==> src/rtl/ecc_res_pkg.sv <==
// rtl/ecc_res_pkg.sv - shared error-code type and default sizes for the ECC result collector
package ecc_res_pkg;

  typedef enum logic [1:0] {
    ERR_NONE   = 2'd0,
    ERR_SINGLE = 2'd1,
    ERR_DOUBLE = 2'd2,
    ERR_RSVD   = 2'd3
  } err_code_t;

  localparam int unsigned DEF_DATA_WIDTH = 32;
  localparam int unsigned DEF_DEPTH      = 8;
  localparam int unsigned DEF_CNT_WIDTH  = 16;

endpackage

==> src/rtl/ecc_res_fifo.sv <==
// rtl/ecc_res_fifo.sv - generic synchronous FIFO with registered occupancy, no fall-through
module ecc_res_fifo #(
  parameter int unsigned WIDTH = 34,
  parameter int unsigned DEPTH = 8
) (
  input  logic                     clk,
  input  logic                     rst,
  input  logic                     wr_en_i,
  input  logic [WIDTH-1:0]         wr_data_i,
  input  logic                     rd_en_i,
  output logic [WIDTH-1:0]         rd_data_o,
  output logic                     full_o,
  output logic                     empty_o,
  output logic [$clog2(DEPTH):0]   level_o
);

  localparam int unsigned AW = $clog2(DEPTH);
  localparam int unsigned LW = AW + 1;

  logic [WIDTH-1:0] mem_q [DEPTH];
  logic [AW-1:0]    wr_ptr_q, wr_ptr_d;
  logic [AW-1:0]    rd_ptr_q, rd_ptr_d;
  logic [LW-1:0]    level_q, level_d;
  logic             do_wr, do_rd;

  assign empty_o = (level_q == '0);
  assign full_o  = (level_q == LW'(DEPTH));
  assign level_o = level_q;

  // A write into a full FIFO is only accepted when the head leaves in the same cycle.
  assign do_rd = rd_en_i & ~empty_o;
  assign do_wr = wr_en_i & (~full_o | do_rd);

  // Head is forced to zero when empty so reset and drained states read back as 0.
  assign rd_data_o = empty_o ? '0 : mem_q[rd_ptr_q];

  always_comb begin
    wr_ptr_d = wr_ptr_q;
    rd_ptr_d = rd_ptr_q;
    level_d  = level_q;
    if (do_wr) wr_ptr_d = wr_ptr_q + AW'(1);
    if (do_rd) rd_ptr_d = rd_ptr_q + AW'(1);
    case ({do_wr, do_rd})
      2'b10:   level_d = level_q + LW'(1);
      2'b01:   level_d = level_q - LW'(1);
      default: level_d = level_q;
    endcase
  end

  always_ff @(posedge clk or posedge rst) begin
    if (rst) begin
      wr_ptr_q <= '0;
      rd_ptr_q <= '0;
      level_q  <= '0;
    end else begin
      wr_ptr_q <= wr_ptr_d;
      rd_ptr_q <= rd_ptr_d;
      level_q  <= level_d;
    end
  end

  always_ff @(posedge clk) begin
    if (do_wr) mem_q[wr_ptr_q] <= wr_data_i;
  end

endmodule

==> src/rtl/ecc_result_collector.sv <==
// rtl/ecc_result_collector.sv - queues ECC decode results and keeps saturating error statistics
module ecc_result_collector
  import ecc_res_pkg::*;
#(
  parameter int unsigned DATA_WIDTH = DEF_DATA_WIDTH,
  parameter int unsigned DEPTH      = DEF_DEPTH,
  parameter int unsigned CNT_WIDTH  = DEF_CNT_WIDTH
) (
  input  logic                    clk,
  input  logic                    rst,
  input  logic [DATA_WIDTH-1:0]   data_out,
  input  logic                    operation_done,
  input  logic [1:0]              num_of_errors,
  output logic [DATA_WIDTH-1:0]   m_data,
  output logic [1:0]              m_err,
  output logic                    m_valid,
  input  logic                    m_ready,
  input  logic                    clr_stats,
  output logic [CNT_WIDTH-1:0]    cnt_ops,
  output logic [CNT_WIDTH-1:0]    cnt_single,
  output logic [CNT_WIDTH-1:0]    cnt_double,
  output logic                    overflow,
  output logic [$clog2(DEPTH):0]  level
);

  localparam logic [CNT_WIDTH-1:0] CNT_MAX = {CNT_WIDTH{1'b1}};

  logic                  fifo_full, fifo_empty;
  logic                  pop, drop;
  err_code_t             code;
  logic [CNT_WIDTH-1:0]  cnt_ops_q, cnt_ops_d;
  logic [CNT_WIDTH-1:0]  cnt_single_q, cnt_single_d;
  logic [CNT_WIDTH-1:0]  cnt_double_q, cnt_double_d;
  logic                  overflow_q, overflow_d;

  ecc_res_fifo #(
    .WIDTH (DATA_WIDTH + 2),
    .DEPTH (DEPTH)
  ) u_fifo (
    .clk       (clk),
    .rst       (rst),
    .wr_en_i   (operation_done),
    .wr_data_i ({data_out, num_of_errors}),
    .rd_en_i   (m_ready),
    .rd_data_o ({m_data, m_err}),
    .full_o    (fifo_full),
    .empty_o   (fifo_empty),
    .level_o   (level)
  );

  assign m_valid = ~fifo_empty;
  assign pop     = m_valid & m_ready;
  assign drop    = operation_done & fifo_full & ~pop;
  assign code    = err_code_t'(num_of_errors);

  // Clear has priority over any same-cycle result; counters stick at all-ones.
  always_comb begin
    cnt_ops_d    = cnt_ops_q;
    cnt_single_d = cnt_single_q;
    cnt_double_d = cnt_double_q;
    overflow_d   = overflow_q;
    if (clr_stats) begin
      cnt_ops_d    = '0;
      cnt_single_d = '0;
      cnt_double_d = '0;
      overflow_d   = 1'b0;
    end else begin
      if (drop) overflow_d = 1'b1;
      if (operation_done) begin
        if (cnt_ops_q != CNT_MAX) cnt_ops_d = cnt_ops_q + CNT_WIDTH'(1);
        if (code == ERR_SINGLE && cnt_single_q != CNT_MAX)
          cnt_single_d = cnt_single_q + CNT_WIDTH'(1);
        if (code == ERR_DOUBLE && cnt_double_q != CNT_MAX)
          cnt_double_d = cnt_double_q + CNT_WIDTH'(1);
      end
    end
  end

  always_ff @(posedge clk or posedge rst) begin
    if (rst) begin
      cnt_ops_q    <= '0;
      cnt_single_q <= '0;
      cnt_double_q <= '0;
      overflow_q   <= 1'b0;
    end else begin
      cnt_ops_q    <= cnt_ops_d;
      cnt_single_q <= cnt_single_d;
      cnt_double_q <= cnt_double_d;
      overflow_q   <= overflow_d;
    end
  end

  assign cnt_ops    = cnt_ops_q;
  assign cnt_single = cnt_single_q;
  assign cnt_double = cnt_double_q;
  assign overflow   = overflow_q;

endmodule

==> config.mk <==
export PLATFORM = ihp-sg13g2
export DESIGN_NAME = ecc_result_collector
export DESIGN_NICKNAME = d
export VERILOG_FILES = /design/src/rtl/ecc_res_pkg.sv /design/src/rtl/ecc_res_fifo.sv /design/src/rtl/ecc_result_collector.sv
export SDC_FILE = /design/constraint.sdc
export NUM_CORES = 1
export LEC_CHECK = 0
export BUFFER_PORTS_ARGS = -buffer_cell sg13g2_buf_2
export CORE_MARGIN = 20
export CORE_UTILIZATION = 30
export DETAILED_ROUTE_END_ITERATION = 8
export GPL_TIMING_DRIVEN = 0
export SYNTH_ARGS = -nofsm -noshare
export SYNTH_HDL_FRONTEND = slang
export SYNTH_SLANG_ARGS = --single-unit
==> constraint.sdc <==
create_clock -name clk -period 2 [get_ports clk]
set_input_delay 0.4 -clock clk [delete_from_list [all_inputs] [get_ports clk]]
set_output_delay 0.4 -clock clk [all_outputs]
set_load 0.05 [all_outputs]
==> flow_summary.ini <==
[timing]
drv_fanout = 0
worst_slew_pin_slew_ns = 0.372
min_period_ns = 1.88
rsz0062_at_grt = no
clock_skew_ns = 0.00961
slew_headroom_pct = 85.1
post-route-period-util_pct = 93.8
finalMaxSlewViolations = 0
finalSetupViolCount = 0
hold_viol = 0
max_freq_mhz = 533
finalSetupTns_ns = 0

[global_routing]
grt_remaining_overflow = 0
antenna_found_initial = 0
grt_max_degree = 9
grt_usage_pct = 6.30
grt_pass1_wl_um = 88300
grt_pass1_vias = 11300

[clock_tree]
cts_root_buffer = buf_16
cts_buffers = 51
clk_latency_ns = 0.28
cts_tree = done
clockBufferDepth = 3
path_clk_slew_ns = 0.03
cts.sinks = 331
htreeDepth = 3
cts_hold_buf = 0

[setup_path]
cp-end-kind = flip-flop
cp-start-kind = flip-flop
arrival_ns = 2.03
crit_slowest_cell = dfrbpq_1
crit_type = reg -> reg
critPathMaxStageDelay_ns = 0.26
crit_fanout = 8
critical_path.cell_chain = nand2b_2 > or4_1 > buf_4 > buf_1 > and4_1 > buf_4 > buf_8 > buf_1 > mux2_1
required_ns = 2.16

[place]
dpl_cell_area_um2 = 32400
hpwlAfterDp_um = 44900
io_buffer_count = 91
gp_congestion = 0.523

[power_and_ir_drop]
ir_drop_mv = 9.00
total_leakage_power_nw = 4010
cellPowerDensity_nw_per_um2 = 825
power_mw = 29.3

[routing]
dr.pass1.iters = 4
ant_nets = 0
initialDrtViolationCount = 339
avgViaCountPerCell = 5.91
wl_per_cell_um = 35.1
wl_um = 59300
drc = 0
vias = 9994

[synth]
syn-instance-count = 1197
syn_area_um2 = 29100
synth_cell_types = 36
ys_warn_count = 1
synth_seq_area_share_pct = 55.7
syn_avg_cell_area_um2 = 24.3
synth-seq-cells = 331

[floorplanning]
ios = 127
rows = 81
die_h_um = 351
die_w_um = 351
core-area_um2 = 95200
start_util_pct = 30.6
dieArea_um2 = 124000
taps = 0

[cells_and_area]
num_antenna_cells = 0
area_growth_pct = 21.9
layout-drive-gt1-share_pct = 15.3
fin_area_um2 = 35500
nets = 1725
final_cell_mix = 329 x dfrbpq_1, 288 x mux2_1, 272 x tiehi
layout_commonest_cell = dfrbpq_1
utilization_pct = 37.2

[min_path]
hold_class = reg -> reg

[job]
drv_cap = 0

[run_status]
status = complete, no violations
## kinds of logic (layout without fill, tap and decap cells)
family | count (synthesis) | count (layout) | synth area share (%)
compound gates | 86 | 86 | 2.77
flops | 331 | 331 | 55.7
simple gates | 260 | 260 | 8.46
mux | 356 | 356 | 26.9
buf+inv | 156 | 379 | 5.80
xor+xnor | 7 | 7 | 0.349
other cells | 1 | 272 | 0.0249
## worst paths after layout
check                             startpoint             endpoint  slack (ns)  cells after the start
max in group asynchronous                rst          cnt_ops[11]        0.79                      5
min in group asynchronous                rst   u_fifo.wr_ptr_q[2]        0.41                      2
hold reg to reg                     overflow             overflow        0.30                      2
hold / removal                      overflow             overflow        0.30                      2
setup / recovery           u_fifo.level_o[2]  u_fifo.mem_q[1][13]        0.12                      9
setup reg to reg           u_fifo.level_o[2]  u_fifo.mem_q[1][13]        0.12                      9
## synthesized netlist by cell type
| master | instances | area share, % |
|---|---|---|
| nor4_2 | 6 | 0.45 |
| a21oi_2 | 1 | 0.050 |
| o21ai_1 | 17 | 0.53 |
| and2_1 | 4 | 0.12 |
| xor2_1 | 1 | 0.050 |
| and3_1 | 6 | 0.26 |
| and4_1 | 7 | 0.35 |
| nand4_1 | 18 | 0.67 |
| or3_1 | 9 | 0.39 |
| nand3b_1 | 5 | 0.22 |
| mux2_1 | 288 | 18 |
| or2_1 | 6 | 0.19 |
| xnor2_1 | 6 | 0.30 |
| a221oi_1 | 2 | 0.10 |
| buf_4 | 11 | 0.55 |
| inv_1 | 30 | 0.56 |
| nand2_1 | 49 | 1.2 |
| buf_16 | 1 | 0.16 |
| nand2b_2 | 1 | 0.050 |
| mux4_1 | 68 | 8.9 |
| a22oi_1 | 2 | 0.075 |
| nor3_1 | 23 | 0.72 |
| nor2b_1 | 16 | 0.50 |
| buf_8 | 28 | 2.3 |
| nand2b_1 | 36 | 1.1 |
| a21oi_1 | 62 | 1.9 |
| dfrbpq_1 | 331 | 56 |
| or4_1 | 2 | 0.10 |
| buf_1 | 67 | 1.7 |
| a21o_1 | 2 | 0.087 |
| nor3_2 | 3 | 0.17 |
| nand3_1 | 14 | 0.44 |
| buf_2 | 19 | 0.59 |
| nor2_1 | 46 | 1.1 |
| tiehi | 1 | 0.025 |
| nor4_1 | 9 | 0.34 |
## state kept, by name, summed over array words and instances, names as in the netlist
name and count:
u_fifo.mem_q 272, cnt_double 16, cnt_ops 16, cnt_single 16, u_fifo.level_o 4, u_fifo.rd_ptr_q 3
u_fifo.wr_ptr_q 3, overflow 1
## power by group
group,internal (mW),total [mW],switching [mW]
clock,4.21,6.30,2.08
sequential,12.9,13.8,0.989
combinational,4.86,9.11,4.25
total,21.9,29.3,7.33
## critical path, delay by kind of cell, from the launching register on
| family | cells | cell delay (ns) |
|---|---|---|
| DFF | 1 | 0.26 |
| buffers and inverters | 5 | 0.80 |
| and+or+nand+nor | 3 | 0.47 |
| muxes | 1 | 0.23 |
## stage by stage
step | hold WS, ns | std cells | setup slack (ns)
4_1_cts | 0.278 | 1691 | -0.0269
6_report | 0.304 | 1691 | 0.123
3_3_place_gp | 0.280 | 1559 | -0.158
3_5_place_dp | 0.298 | 1634 | -0.256
5_1_grt | 0.269 | 1691 | 0.00313
2_1_floorplan | 0.282 | 1468 | 0.357
## area by class of cell
cell class,count,area (um^2)
fill,5696,59800
sequential,331,16200
inverter,30,163
buffer,124,1560
multi-input combinational,709,11200
timing repair buffer,167,1680
tie,272,1970
clock buffer,58,2630
## repair_timing
item	in CTS	in global routing
setup buffers	1	0
pin swaps	0	1
gates resized for setup	68	20
endpoints found under the setup margin	35	53
## layer usage
metal	vias up	routed length [um]	track usage [%]	share of wire, %
Metal4	0	217	0	0.37
Metal2	4612	28100	13.3	47
Metal1	5321	-	-	-
Metal5	-	0	0	0
Metal3	61	31000	12.0	52
Note: power is estimated with default switching activity, not from simulation.
